**config.mk**
```make
export PLATFORM = asap7
export DESIGN_NAME = vga_read_prefetch
export DESIGN_NICKNAME = d
export VERILOG_FILES = /design/src/rtl/sdram_pkg.sv /design/src/rtl/pix_fifo.sv /design/src/rtl/vga_read_prefetch.sv
export SDC_FILE = /design/constraint.sdc
export NUM_CORES = 1
export LEC_CHECK = 0
export BUFFER_PORTS_ARGS = -buffer_cell BUFx2_ASAP7_75t_R
export CAP_MARGIN = 20
export CORE_MARGIN = 2
export CORE_UTILIZATION = 61
export CORNER = BC
export CTS_CLUSTER_DIAMETER = 10
export DETAILED_ROUTE_END_ITERATION = 12
export HOLD_SLACK_MARGIN = 3.0
export PLACE_DENSITY = 0.88
export SKIP_CTS_REPAIR_TIMING = 1
export SYNTH_ARGS = -nofsm -noshare
export SYNTH_HDL_FRONTEND = slang
export SYNTH_SLANG_ARGS = --single-unit
```
**constraint.sdc**
```tcl
# times in ps, capacitances in fF
create_clock -name clk_143MHz -period 294 [get_ports clk_143MHz]
set_input_delay 58.8 -clock clk_143MHz [delete_from_list [all_inputs] [get_ports clk_143MHz]]
set_output_delay 58.8 -clock clk_143MHz [all_outputs]
set_load 1 [all_outputs]
```
**src/rtl/sdram_pkg.sv**
```systemverilog
// Constants and FSM encoding shared by the SDRAM-side blocks on the 143 MHz domain.
// The framebuffer is 320x240 RGB565 pixels.
package sdram_pkg;

  localparam int FRAME_PIXELS = 76800;
  localparam int ADDR_W       = 20;
  localparam int DATA_W       = 16;

  typedef enum logic [1:0] {
    IDLE    = 2'd0,
    REQ     = 2'd1,
    DISCARD = 2'd2
  } prefetch_state_t;

endpackage

```
**src/rtl/pix_fifo.sv**
```systemverilog
// Synchronous show-ahead FIFO: dout presents the head entry without a pop.
// A flush wins over a push or pop in the same cycle.
module pix_fifo #(
  parameter int DEPTH = 16,
  parameter int WIDTH = 16
) (
  input  logic                     clk,
  input  logic                     rst_n,
  input  logic                     push,
  input  logic                     pop,
  input  logic                     flush,
  input  logic [WIDTH-1:0]         din,
  output logic [WIDTH-1:0]         dout,
  output logic                     empty,
  output logic [$clog2(DEPTH):0]   level
);

  localparam int              PTR_W      = $clog2(DEPTH);
  localparam logic [PTR_W:0]  FULL_LEVEL = (PTR_W + 1)'(DEPTH);

  logic [WIDTH-1:0] mem [DEPTH];
  logic [PTR_W-1:0] wr_ptr;
  logic [PTR_W-1:0] rd_ptr;
  logic             do_push;
  logic             do_pop;

  assign empty   = (level == '0);
  assign do_push = push && (level != FULL_LEVEL);
  assign do_pop  = pop && !empty;

  // NOTE: sequential state uses non-blocking assignments so every register samples pre-edge values.
  always_ff @(posedge clk or negedge rst_n) begin
    if (!rst_n) begin
      wr_ptr <= '0;
      rd_ptr <= '0;
      level  <= '0;
    end else if (flush) begin
      wr_ptr <= '0;
      rd_ptr <= '0;
      level  <= '0;
    end else begin
      if (do_push) wr_ptr <= wr_ptr + 1'b1;
      if (do_pop)  rd_ptr <= rd_ptr + 1'b1;
      if (do_push && !do_pop)      level <= level + 1'b1;
      else if (!do_push && do_pop) level <= level - 1'b1;
    end
  end

  // NOTE: the storage array is deliberately not reset; pointers and level alone define validity.
  always_ff @(posedge clk) begin
    if (do_push && !flush) mem[wr_ptr] <= din;
  end

  assign dout = empty ? '0 : mem[rd_ptr];

endmodule

```
**src/rtl/vga_read_prefetch.sv**
```systemverilog
// Linear framebuffer read prefetcher: one outstanding level-held SDRAM read at a time,
// results buffered in a show-ahead FIFO popped by the VGA scan-out.
module vga_read_prefetch #(
  parameter int FRAME_PIXELS = sdram_pkg::FRAME_PIXELS,
  parameter int ADDR_W       = sdram_pkg::ADDR_W,
  parameter int DATA_W       = sdram_pkg::DATA_W,
  parameter int FIFO_DEPTH   = 16
) (
  input  logic                          clk_143MHz,
  input  logic                          rst_n,
  input  logic                          frame_start,
  input  logic                          pix_req,
  output logic [DATA_W-1:0]             pix_data,
  output logic                          pix_valid,
  output logic                          underflow,
  output logic [$clog2(FIFO_DEPTH):0]   fifo_level,
  input  logic                          write_busy,
  output logic                          start_read,
  output logic [ADDR_W-1:0]             read_addr,
  input  logic [DATA_W-1:0]             read_pixel,
  input  logic                          read_valid
);

  import sdram_pkg::*;

  localparam int                LVL_W      = $clog2(FIFO_DEPTH) + 1;
  localparam logic [LVL_W-1:0]  FULL_LEVEL = LVL_W'(FIFO_DEPTH);
  localparam logic [ADDR_W-1:0] LAST_ADDR  = ADDR_W'(FRAME_PIXELS - 1);

  prefetch_state_t   state;
  prefetch_state_t   state_d;
  logic [ADDR_W-1:0] next_addr;
  logic              issue;
  logic              accept;
  logic              fifo_empty;

  // NOTE: every always_comb output gets a default first so no path can infer a latch.
  always_comb begin
    state_d = state;
    issue   = 1'b0;
    accept  = 1'b0;
    case (state)
      IDLE: begin
        if (!frame_start && !write_busy && fifo_level != FULL_LEVEL) begin
          state_d = REQ;
          issue   = 1'b1;
        end
      end
      REQ: begin
        // A completion coinciding with frame_start belongs to the old frame and is dropped.
        if (read_valid) begin
          state_d = IDLE;
          accept  = !frame_start;
        end else if (frame_start) begin
          state_d = DISCARD;
        end
      end
      DISCARD: begin
        if (read_valid) state_d = IDLE;
      end
      default: state_d = IDLE;
    endcase
  end

  always_ff @(posedge clk_143MHz or negedge rst_n) begin
    if (!rst_n) begin
      state      <= IDLE;
      start_read <= 1'b0;
      read_addr  <= '0;
      next_addr  <= '0;
      underflow  <= 1'b0;
    end else begin
      state      <= state_d;
      start_read <= (state_d != IDLE);
      if (issue) read_addr <= next_addr;

      if (frame_start)  next_addr <= '0;
      else if (accept)  next_addr <= (next_addr == LAST_ADDR) ? '0 : next_addr + 1'b1;

      if (frame_start)                underflow <= 1'b0;
      else if (pix_req && fifo_empty) underflow <= 1'b1;
    end
  end

  pix_fifo #(
    .DEPTH (FIFO_DEPTH),
    .WIDTH (DATA_W)
  ) u_fifo (
    .clk   (clk_143MHz),
    .rst_n (rst_n),
    .push  (accept),
    .pop   (pix_req),
    .flush (frame_start),
    .din   (read_pixel),
    .dout  (pix_data),
    .empty (fifo_empty),
    .level (fifo_level)
  );

  assign pix_valid = !fifo_empty;

endmodule
```
==> results by group, run 1 <==
Synthesis
  – Area leader, netlist: DFFHQNx1
  – Synthesized area per cell: 0.130 µm²
  – Post-synthesis xor/xnor area fraction: 0.948%
  – Largest family of logic cells by synthesized area: simple AND/OR/NAND/NOR gates
  – Register area share after synthesis: 43.8%
  – Post-synthesis compound-gate area fraction: 23.1%
  – Syn Inst Count: 1688
  – Synth warn: 1
  – Syn Std Cell Area: 220 µm²
  – Simple-gate share of the synthesized area: 23.4%
  – #FFs+latches synth: 313
  – Adder-cell share of the synthesized area: 0.186%
  – Synth area leaders: DFFHQNx1 34%, NAND2x1 17%, OA21x2 14%
  – Unique masters post-synth: 32
  – Yosys top cell area share: 34.0%

Placed design
  – Port Buffers: 65
  – Pre-CTS setup slack: 21.2 ps
  – Final Wtd Congestion: 0.585
  – Dpl hpwl: 2.83 mm
  – Placed Area: 226 µm²

Route
  – Wire length on M3: 2.28 mm
  – DRT M2 WL: 1.53 mm
  – Wirelength per Cell: 2.27 µm
  – Routed wire length: 4.44 mm
  – Vias: 15000
  – M4 routed WL: 531 µm
  – Drt drc: 0
  – Drt first pass iters: 5
  – Routed Antenna Nets: 0
  – Initial DRC count: 313
  – Vias per inst: 7.66

Outcome
  – Status: finished, violations left
  – Failing checks: setup timing

CTS
  – H-tree Lvls: 2
  – Clk buf depth: 3
  – Skew-Pair Late Insertion Delay: 71 ps
  – CTS Buf Count: 36
  – Root Buffer: BUFx4
  – Clock-pin slew on the worst setup and hold paths: 12 ps
  – Sink Count: 313
  – CTS tree: done

Die
  – Die Footprint: 528 µm²
  – Height of the die: 23.0 µm
  – Initial Util: 62.4%
  – Die width: 23.0 µm
  – CORE AREA: 352 µm²
  – Row Count: 69
  – # IOs: 66

Timing
  – Max-slew violation count: 0
  – Worst Skew: 5.36 ps
  – Final TNS setup: -730 ps
  – Final Critical Period: 343 ps
  – Final hold violation count: 0
  – Endpoints failing setup: 16
  – Crit share post-route: 117%
  – Max Fclk: 2910 MHz
  – Unrepaired setup endpoints after global routing: yes
  – Hold WS: 12.3 ps
  – Slew headroom: 42.4%
  – Worst slew pin tran: 184 ps
  – Setup ws final: -49.1 ps

Flow run
  – Max Cap Violations: 0

Layout
  – Commonest non-fill, non-tap cell in the layout: NAND2x1
  – Layout cell share with drive strength beyond 1: 37.6%
  – Antenna cells: 0
  – Post-route design area: 239 µm²
  – Commonest cells after routing, fill and taps aside: 414 x NAND2x1, 309 x OA21x2, 256 x DFFHQNx1
  – Fin util: 67.8%
  – Final Net Count: 1821
  – Area grow syn2layout: 8.55%

Setup path
  – Reg2reg start: u_fifo.level[0]
  – Crit end category: output port
  – RR Endpoint: u_fifo.level[3]
  – Req. time, crit path: 235 ps
  – Arr. time, crit path: 284 ps
  – Critical path peak fanout: 7
  – Reg2Reg Depth: 8
  – Classification of the worst setup path: reg2out
  – CP startpoint kind: register
  – FF-to-FF setup slack: 19 ps

Power
  – Max VDD drop: 6.01 mV
  – Pleak: 158 nW
  – PwrDens: 21300 nW/µm²

Min path
  – Hold Path Stages: 2
  – Worst Hold Launch: frame_start
  – HP Class: in2reg
  – Worst hold endpoint: u_fifo.level[3]

GRT
  – Overall routing resource usage: 9.65%
  – Pin count of the biggest net entering global routing: 67
  – Vias in the first global route: 13300
  – First-pass GRT wire length: 6.80 mm
  – Congestion Overflow GR: 0
## worst max-delay path, stage by stage, from the launching register on
cell	delay, ps
DFFASRHQNx1	53
BUFx10	25
BUFx12f	14
BUFx6f	11
NAND2x1	6
OA211x2	27
OR3x1	21
OA21x2	13
AO32x1	25
BUFx3	16
## stage by stage
stage,total power [mW],instances
floorplan,3.28,1744
global placement,3.62,1876
detailed placement,3.63,1876
CTS,4.94,1938
global route,5.21,1959
finish,5.08,1959
## layout make-up
cell class | instances | area (µm²)
fill | 1666 | 113
clock buffer | 62 | 9.29
sequential | 313 | 96.3
timing repair buffer | 147 | 14.2
inverter | 172 | 7.57
multi-input combinational | 1070 | 105
tie | 57 | 2.49
tap | 138 | 4.02
## how the worst max path moves through the flow
stage	slack, ps	to	cells after the start	from
global route	-57	pix_data[14]	8	u_fifo.rd_ptr[0]
detailed placement	21	u_fifo.level[3]	9	read_valid
CTS	-50	pix_data[8]	8	u_fifo.rd_ptr[0]
floorplan	11	u_fifo.level[3]	10	read_valid
global placement	25	u_fifo.level[3]	9	read_valid
finish	-49	pix_data[0]	9	u_fifo.rd_ptr[0]
## registers in the layout, summed over array words and instances (netlist names)
signal / flops
u_fifo.wr_ptr: 4
u_fifo.mem: 256
next_addr: 20
u_fifo.level: 5
read_addr: 20
underflow: 1
u_fifo.rd_ptr: 4
state: 2
start_read: 1
## logic make-up after synthesis
family,Yosys count
and+or+nand+nor,578
AOI/OAI and AO/OA,477
DFF,313
buffers and inverters,304
xor gates and xnor gates,13
adders and majority gates,2
other,1
## power breakdown
part	total (mW)	internal [mW]	switching, mW	leakage, nW
combinational	1.83	0.989	0.839	110
clock	1.35	0.780	0.569	7.82
sequential	1.90	1.78	0.123	40.0
## cell usage after synthesis (all sizes together)
library cell / number
AND2: 17
AND3: 17
AND4: 4
AND5: 4
AO21: 20
AO32: 16
AO33: 1
AOI21: 3
AOI211: 1
BUF: 132
DFFASRHQN: 57
DFFHQN: 256
FA: 2
INV: 172
NAND2: 415
NOR2: 10
OA21: 309
OA211: 113
OA31: 2
OAI21: 12
OR2: 8
OR3: 71
OR4: 26
OR5: 6
TIEHI: 1
XNOR2: 7
XOR2: 6
## per-layer routing
layer | vias up | share of wire, % | global-route usage (%)
M1 | 5745 | - | -
M2 | 8221 | 34 | 22.3
M3 | 934 | 51 | 20.7
M4 | 106 | 12 | 1.74
M5 | 0 | 2.4 | 1.77
M6 | 0 | 0 | 0
M7 | - | 0 | 0
Note: power is estimated with default switching activity, not from simulation.
==> run 2: changes to the inputs <==
==> constraint.sdc (replaced) <==
# times in ps, capacitances in fF
create_clock -name clk_143MHz -period 391 [get_ports clk_143MHz]
set_input_delay 78.2 -clock clk_143MHz [delete_from_list [all_inputs] [get_ports clk_143MHz]]
set_output_delay 78.2 -clock clk_143MHz [all_outputs]
set_load 1 [all_outputs]
==> run 2 against run 1 <==
  * The run still ends with setup timing unresolved
  * Sequential power fell by 24%
  * Critical path depth down 1
  * Clock skew grew 1.4 ps
  * Hold slack improved by 17 ps
  * Routed wire length is 5.2% lower
  * Cell count fell by 2.9%
  * Total power fell by 29%
  * Global-route usage fell by 0.32 points
  * Via count fell by 2.0%
  * Combinational power shrank 32%
  * Largest cell class unchanged
==> results by group, run 2 (synthesis results as in run 1) <==
GRT
  – Vias in the first global route: 13200 (-1.1%)
  – Overall routing resource usage: 9.33% (-0.32 points)
  – First-pass GRT wire length: 6.64 mm (-2.4%)
  – Congestion Overflow GR: 0 (unchanged)
  – Pin count of the biggest net entering global routing: 67 (unchanged)

Layout
  – Commonest non-fill, non-tap cell in the layout: NAND2x1
  – Area grow syn2layout: 5.40%
  – Final Net Count: 1767 (-3.0%)
  – Commonest cells after routing, fill and taps aside: 415 x NAND2x1, 309 x OA21x2, 256 x DFFHQNx1
  – Post-route design area: 232 µm² (-2.9%)
  – Top reg by flops: u_fifo.mem
  – Antenna cells: 0 (unchanged)
  – Layout cell share with drive strength beyond 1: 35.5% (-2.1 points)
  – Biggest regs: u_fifo.mem (256), next_addr (20), read_addr (20)
  – Max reg flops: 256 (unchanged)
  – Fillers: 1705 (+2.3%)
  – Finished Layout Cells: 1902 (-2.9%)

Timing
  – Final hold violation count: 0 (unchanged)
  – Setup ws final: -5.71 ps (+43.4 ps)
  – Final Critical Period: 397 ps
  – Final TNS setup: -7.75 ps (+722 ps)
  – Worst Skew: 6.76 ps (+1.40 ps)
  – Crit share post-route: 101%
  – Unrepaired setup endpoints after global routing: no
  – Max-slew violation count: 0 (unchanged)
  – Worst slew pin tran: 191 ps (+6.52 ps)
  – Slew headroom: 40.4% (-2.0 points)
  – Endpoints failing setup: 2 (-14)
  – Max Fclk: 2520 MHz

Placed design
  – Dpl hpwl: 2.61 mm (-7.8%)
  – Port Buffers: 65 (unchanged)
  – Placed Area: 223 µm² (-1.6%)
  – Final Wtd Congestion: 0.570 (-2.6%)
  – Placed insts: 1843 (-1.8%)

Setup path
  – Reg2reg start: u_fifo.level[2]
  – CP startpoint kind: register
  – Critical path peak fanout: 54 (+47)
  – Req. time, crit path: 313 ps (+78 ps)
  – Critical path launch point: u_fifo.rd_ptr[0]
  – Arr. time, crit path: 319 ps (+34 ps)
  – Reg2Reg Depth: 9 (+1)
  – RR Endpoint: u_fifo.level[3]
  – Crit end category: output port
  – FF-to-FF setup slack: 88 ps (+69 ps)
  – Classification of the worst setup path: reg2out

Die
  – CORE AREA: 352 µm² (unchanged)
  – Initial Util: 62.4% (unchanged)
  – Row Count: 69 (unchanged)
  – Height of the die: 23.0 µm (unchanged)
  – Die Footprint: 528 µm² (unchanged)
  – # IOs: 66 (unchanged)
  – Die width: 23.0 µm (unchanged)

Power
  – PwrDens: 15600 nW/µm² (-27%)
  – PnR Total Power: 3.62 mW (-29%)
  – Pleak: 148 nW (-6.6%)
  – Max VDD drop: 5.63 mV (-6.4%)

CTS
  – H-tree Lvls: 2 (unchanged)
  – Sink Count: 313 (unchanged)
  – CTS tree: done
  – Root Buffer: BUFx4
  – Clk buf depth: 3 (unchanged)
  – Clock-pin slew on the worst setup and hold paths: 14 ps (about the same)
  – Skew-Pair Late Insertion Delay: 73 ps (+2 ps)
  – CTS Buf Count: 36 (unchanged)

Route
  – Initial DRC count: 360 (+15%)
  – Vias: 14700 (-2.0%)
  – Routed Antenna Nets: 0 (unchanged)
  – Wirelength per Cell: 2.21 µm (-2.4%)
  – Vias per inst: 7.73 (+0.97%)
  – Drt first pass iters: 4 (-1)
  – Routed wire length: 4.21 mm (-5.2%)
  – Drt drc: 0 (unchanged)

Min path
  – Worst Hold Launch: frame_start
  – HP Class: in2reg
  – Hold Path Stages: 2 (unchanged)
  – Worst hold endpoint: u_fifo.level[3]

Outcome
  – Failing checks: setup timing
  – Status: finished, violations left

Flow run
  – Max Cap Violations: 0 (unchanged)
[run 2: worst max path at each step]
stage | endpoint | slack [ps]
after CTS | pix_data[0] | 6
after detailed placement | u_fifo.mem[3][6] | 82
after global routing | pix_data[0] | 2
after global placement | pix_data[14] | 85
after floorplan | u_fifo.level[3] | 89
final | pix_data[10] | -6
[run 2: layout make-up]
type / count / area (µm²) / share of cell area (%)
sequential: 313 / 96.3 / 41.5
tie: 57 / 2.49 / 1.08
clock buffer: 56 / 8.18 / 3.53
tap: 138 / 4.02 / 1.74
clock inverter: 3 / 0.496 / 0.214
timing repair buffer: 93 / 7.96 / 3.44
inverter: 172 / 7.57 / 3.27
multi-input combinational: 1070 / 105 / 45.2
[run 2: worst max-delay path: stages (launching register included)]
cell and delay [ps]:
DFFASRHQNx1 52, BUFx10 27, BUFx12f 33, NAND2x1 14, OA21x2 17, AO21x1 13, OA21x2 16, AO32x1 20
BUFx2 16
[run 2: power breakdown]
| group | total (mW) | internal (mW) | switching [mW] |
|---|---|---|---|
| registers | 1.44 | 1.34 | 0.100 |
| logic | 1.24 | 0.646 | 0.589 |
| clock network | 0.949 | 0.519 | 0.429 |
| total | 3.62 | 2.50 | 1.12 |
[run 2: through the flow]
stage               hold slack [ps]  utilization [%]  setup slack, ps
floorplan                      40.3                -             88.7
global placement               42.4             63.3             84.6
detailed placement             44.2             63.3             82.2
CTS                            28.2             65.7             5.64
global route                   27.3             65.8             2.28
finish                         28.9             65.8            -5.71
[run 2: metal layers]
metal | GRT usage [%] | share of wire [%] | routed length, µm | vias up
M1 | - | - | - | 5633
M7 | 0 | 0 | 0 | -
M2 | 21.3 | 36 | 1500 | 8035
M4 | 2.08 | 11 | 483 | 109
M6 | 0 | 0 | 0 | 0
M3 | 19.9 | 51 | 2130 | 934
M5 | 1.76 | 2.4 | 101 | 0
==> run 3: changes to the inputs <==
--- a/config.mk
+++ b/config.mk
@@ -5,7 +5,8 @@
 export SDC_FILE = /design/constraint.sdc
 export NUM_CORES = 1
 export LEC_CHECK = 0
-export BUFFER_PORTS_ARGS = -buffer_cell BUFx2_ASAP7_75t_R
+export ABC_AREA = 1
+export BUFFER_PORTS_ARGS = -buffer_cell BUFx4_ASAP7_75t_R
 export CAP_MARGIN = 20
 export CORE_MARGIN = 2
 export CORE_UTILIZATION = 61
==> run 3 against run 2 <==
  * The run still ends with setup timing unresolved
  * Cell area increased by 3.4%
  * Sequential power decreased by 12%
  * Clock power increased by 3.3%
  * Largest cell class unchanged
  * Core utilization increased by 0.72 points
  * Combinational power decreased by 11%
  * Hold slack got worse by 12 ps
  * Register-to-register slack got worse by 3 ps
  * Sequential share of layout area decreased by 1.4 points
==> results by group, run 3 <==
Synthesis
  – Syn Inst Count: 1673 (-0.89%)
  – Main flop type after synthesis: DFFHQNx1
  – Yosys top cell area share: 33.4% (-0.52 points)
  – Area leader, netlist: DFFHQNx1
  – Top-count cell post-synth: NAND2x1
  – Synthesized area per cell: 0.133 µm² (+2.5%)
  – Synth warn: 1 (unchanged)
  – Unique masters post-synth: 37 (+16%)
  – Register area share after synthesis: 43.1% (-0.67 points)
  – Syn Std Cell Area: 223 µm² (+1.6%)
  – Post-synthesis async set-or-reset flop share: 18.2% (unchanged)
  – Synth area leaders: DFFHQNx1 33%, OA21x2 11%, NAND2x1 10%
  – Commonest cells post-synth: 263 x NAND2x1, 256 x AO21x1, 256 x DFFHQNx1
  – #FFs+latches synth: 313 (unchanged)

Layout
  – Top reg by flops: u_fifo.mem
  – Layout cell share with drive strength beyond 1: 26.8% (-8.7 points)
  – Post-route design area: 240 µm² (+3.4%)
  – Finished Layout Cells: 1902 (unchanged)
  – Antenna cells: 0 (unchanged)
  – Commonest non-fill, non-tap cell in the layout: NAND2x1
  – Commonest cells after routing, fill and taps aside: 263 x NAND2x1, 256 x AO21x1, 256 x DFFHQNx1
  – Final Net Count: 1760 (-0.40%)
  – Biggest regs: u_fifo.mem (256), next_addr (20), read_addr (20)
  – Area grow syn2layout: 7.36%
  – Max reg flops: 256 (unchanged)

CTS
  – Root Buffer: BUFx4
  – Skew-Pair Late Insertion Delay: 74 ps (about the same)
  – CTS Buf Count: 37 (+2.8%)
  – CTS tree: done
  – Sink Count: 313 (unchanged)
  – H-tree Lvls: 2 (unchanged)
  – Clk buf depth: 3 (unchanged)
  – Clock-pin slew on the worst setup and hold paths: 12 ps (about the same)

Power
  – PnR Total Power: 3.35 mW (-7.5%)
  – Max VDD drop: 4.52 mV (-20%)
  – Pleak: 159 nW (+7.4%)
  – PwrDens: 14000 nW/µm² (-11%)

Route
  – Drt drc: 0 (unchanged)
  – Routed wire length: 4.60 mm (+9.3%)
  – Initial DRC count: 360 (unchanged)
  – Wirelength per Cell: 2.42 µm (+9.3%)
  – Drt first pass iters: 3 (-1)
  – Vias per inst: 7.84 (+1.4%)
  – Routed Antenna Nets: 0 (unchanged)
  – Vias: 14900 (+1.4%)

Setup path
  – Worst Setup EP: pix_data[3]
  – Arr. time, crit path: 321 ps (+2 ps)
  – Most used cell, CP: AO21x1
  – Critical path launch point: u_fifo.rd_ptr[0]
  – Crit path cell chain: BUFx24 -> AO21x1 -> AO21x1 -> AO21x1 -> AO21x1 -> AOI21x1 -> BUFx4
  – Crit end category: output port
  – Slowest-stage cell, CP: DFFASRHQNx1
  – CP startpoint kind: register
  – RR Endpoint: u_fifo.level[3]
  – Critical path peak fanout: 65 (+20%)
  – Reg2Reg Depth: 10 (+1)
  – Req. time, crit path: 313 ps (about the same)
  – CP max stage delay: 53 ps (about the same)
  – Classification of the worst setup path: reg2out
  – Reg2reg start: u_fifo.level[2]
  – FF-to-FF setup slack: 85 ps (-3 ps)

Placed design
  – Pre-CTS setup slack: 72.9 ps (-9.31 ps)
  – Placed Area: 228 µm² (+2.4%)
  – Port Buffers: 65 (unchanged)
  – Final Wtd Congestion: 0.570 (about the same)
  – Placed insts: 1822 (-1.1%)
  – Dpl hpwl: 2.68 mm (+2.6%)

Timing
  – Worst Skew: 5.74 ps (-1.02 ps)
  – Endpoints failing setup: 2 (unchanged)
  – Worst slew pin tran: 177 ps (-14.0 ps)
  – Final hold violation count: 0 (unchanged)
  – Final Critical Period: 399 ps (+2.01 ps)
  – Slew headroom: 44.8% (+4.4 points)
  – Max Fclk: 2510 MHz (-0.50%)
  – Max-slew violation count: 0 (unchanged)
  – Setup ws final: -7.72 ps (-2.01 ps)
  – Hold WS: 17.3 ps (-11.6 ps)
  – Crit share post-route: 102% (+0.51 points)

Outcome
  – Failing checks: setup timing
  – Status: finished, violations left

GRT
  – Pin count of the biggest net entering global routing: 131 (+96%)
  – Overall routing resource usage: 9.96% (+0.63 points)
  – First-pass GRT wire length: 6.97 mm (+5.0%)
  – Congestion Overflow GR: 0 (unchanged)
  – Vias in the first global route: 13400 (+1.4%)

Flow run
  – Max Cap Violations: 0 (unchanged)

Die
  – CORE AREA: 360 µm² (+2.3%)
  – # IOs: 66 (unchanged)
  – Height of the die: 23.1 µm (+0.64%)
  – Row Count: 70 (+1.4%)
  – Die Footprint: 535 µm² (+1.3%)
  – Die width: 23.1 µm (+0.64%)
  – Initial Util: 62.0% (-0.46 points)

Min path
  – HP Class: in2async
[run 3: area by class of cell]
type                    instances  area (µm²)
inverters                      78        3.57
tie cells                      57        2.49
clock buffers                  59        8.54
repair buffers                 95        11.7
clock inverters                 6       0.394
fillers                      1707         121
flip-flops and latches        313        96.3
well taps                     140        4.08
multi-input cells            1153         113
repair inverters                1      0.0583
[run 3: worst min-delay path by stage]
stage                     slack (ps)                end  depth (start not counted)              start
after floorplan                   36  u_fifo.mem[7][10]                          1  u_fifo.mem[7][10]
after global placement            36   u_fifo.mem[7][9]                          1   u_fifo.mem[7][9]
after detailed placement          37   u_fifo.mem[7][9]                          1   u_fifo.mem[7][9]
after CTS                         18       read_addr[5]                          1              rst_n
after global routing              17       read_addr[4]                          1              rst_n
final                             17       read_addr[3]                          1              rst_n
[run 3: critical path, delay by kind of cell, from the launching register on]
family / cells / cell delay [ps]
AOI/OAI and AO/OA: 5 / 97
DFF: 1 / 53
buffers and inverters: 2 / 53
[run 3: routing by layer]
metal / track usage [%] / share of wire [%] / wire [µm] / up-vias
M3: 21.2 / 51 / 2360 / 1035
M1: - / - / - / 5586
M4: 1.97 / 11 / 516 / 110
M7: 0 / 0 / 0 / -
M2: 22.8 / 35 / 1600 / 8180
M5: 2.17 / 2.6 / 120 / 2
M6: 0 / 0 / 0 / 0
[run 3: logic make-up after synthesis]
| family | after synthesis | share of synthesized area (%) |
|---|---|---|
| xor gates and xnor gates | 3 | 0.215 |
| AOI/OAI and AO/OA | 627 | 27.9 |
| other | 1 | 0.0196 |
| adders and majority gates | 2 | 0.183 |
| DFF | 313 | 43.1 |
| buffers and inverters | 206 | 6.43 |
| and+or+nand+nor | 521 | 22.1 |
[run 3: where the power goes]
part | internal (mW) | switching, mW
Clock | 0.540 | 0.439
Sequential | 1.22 | 0.0530
Combinational | 0.529 | 0.572
Total | 2.29 | 1.06
[run 3: metrics by stage]
| step | util [%] | setup TNS, ps |
|---|---|---|
| after floorplan | - | 0 |
| after global placement | 63.3 | 0 |
| after detailed placement | 63.3 | 0 |
| after CTS | 65.8 | -8.69 |
| after global routing | 66.5 | -42.4 |
| final | 66.5 | -9.42 |
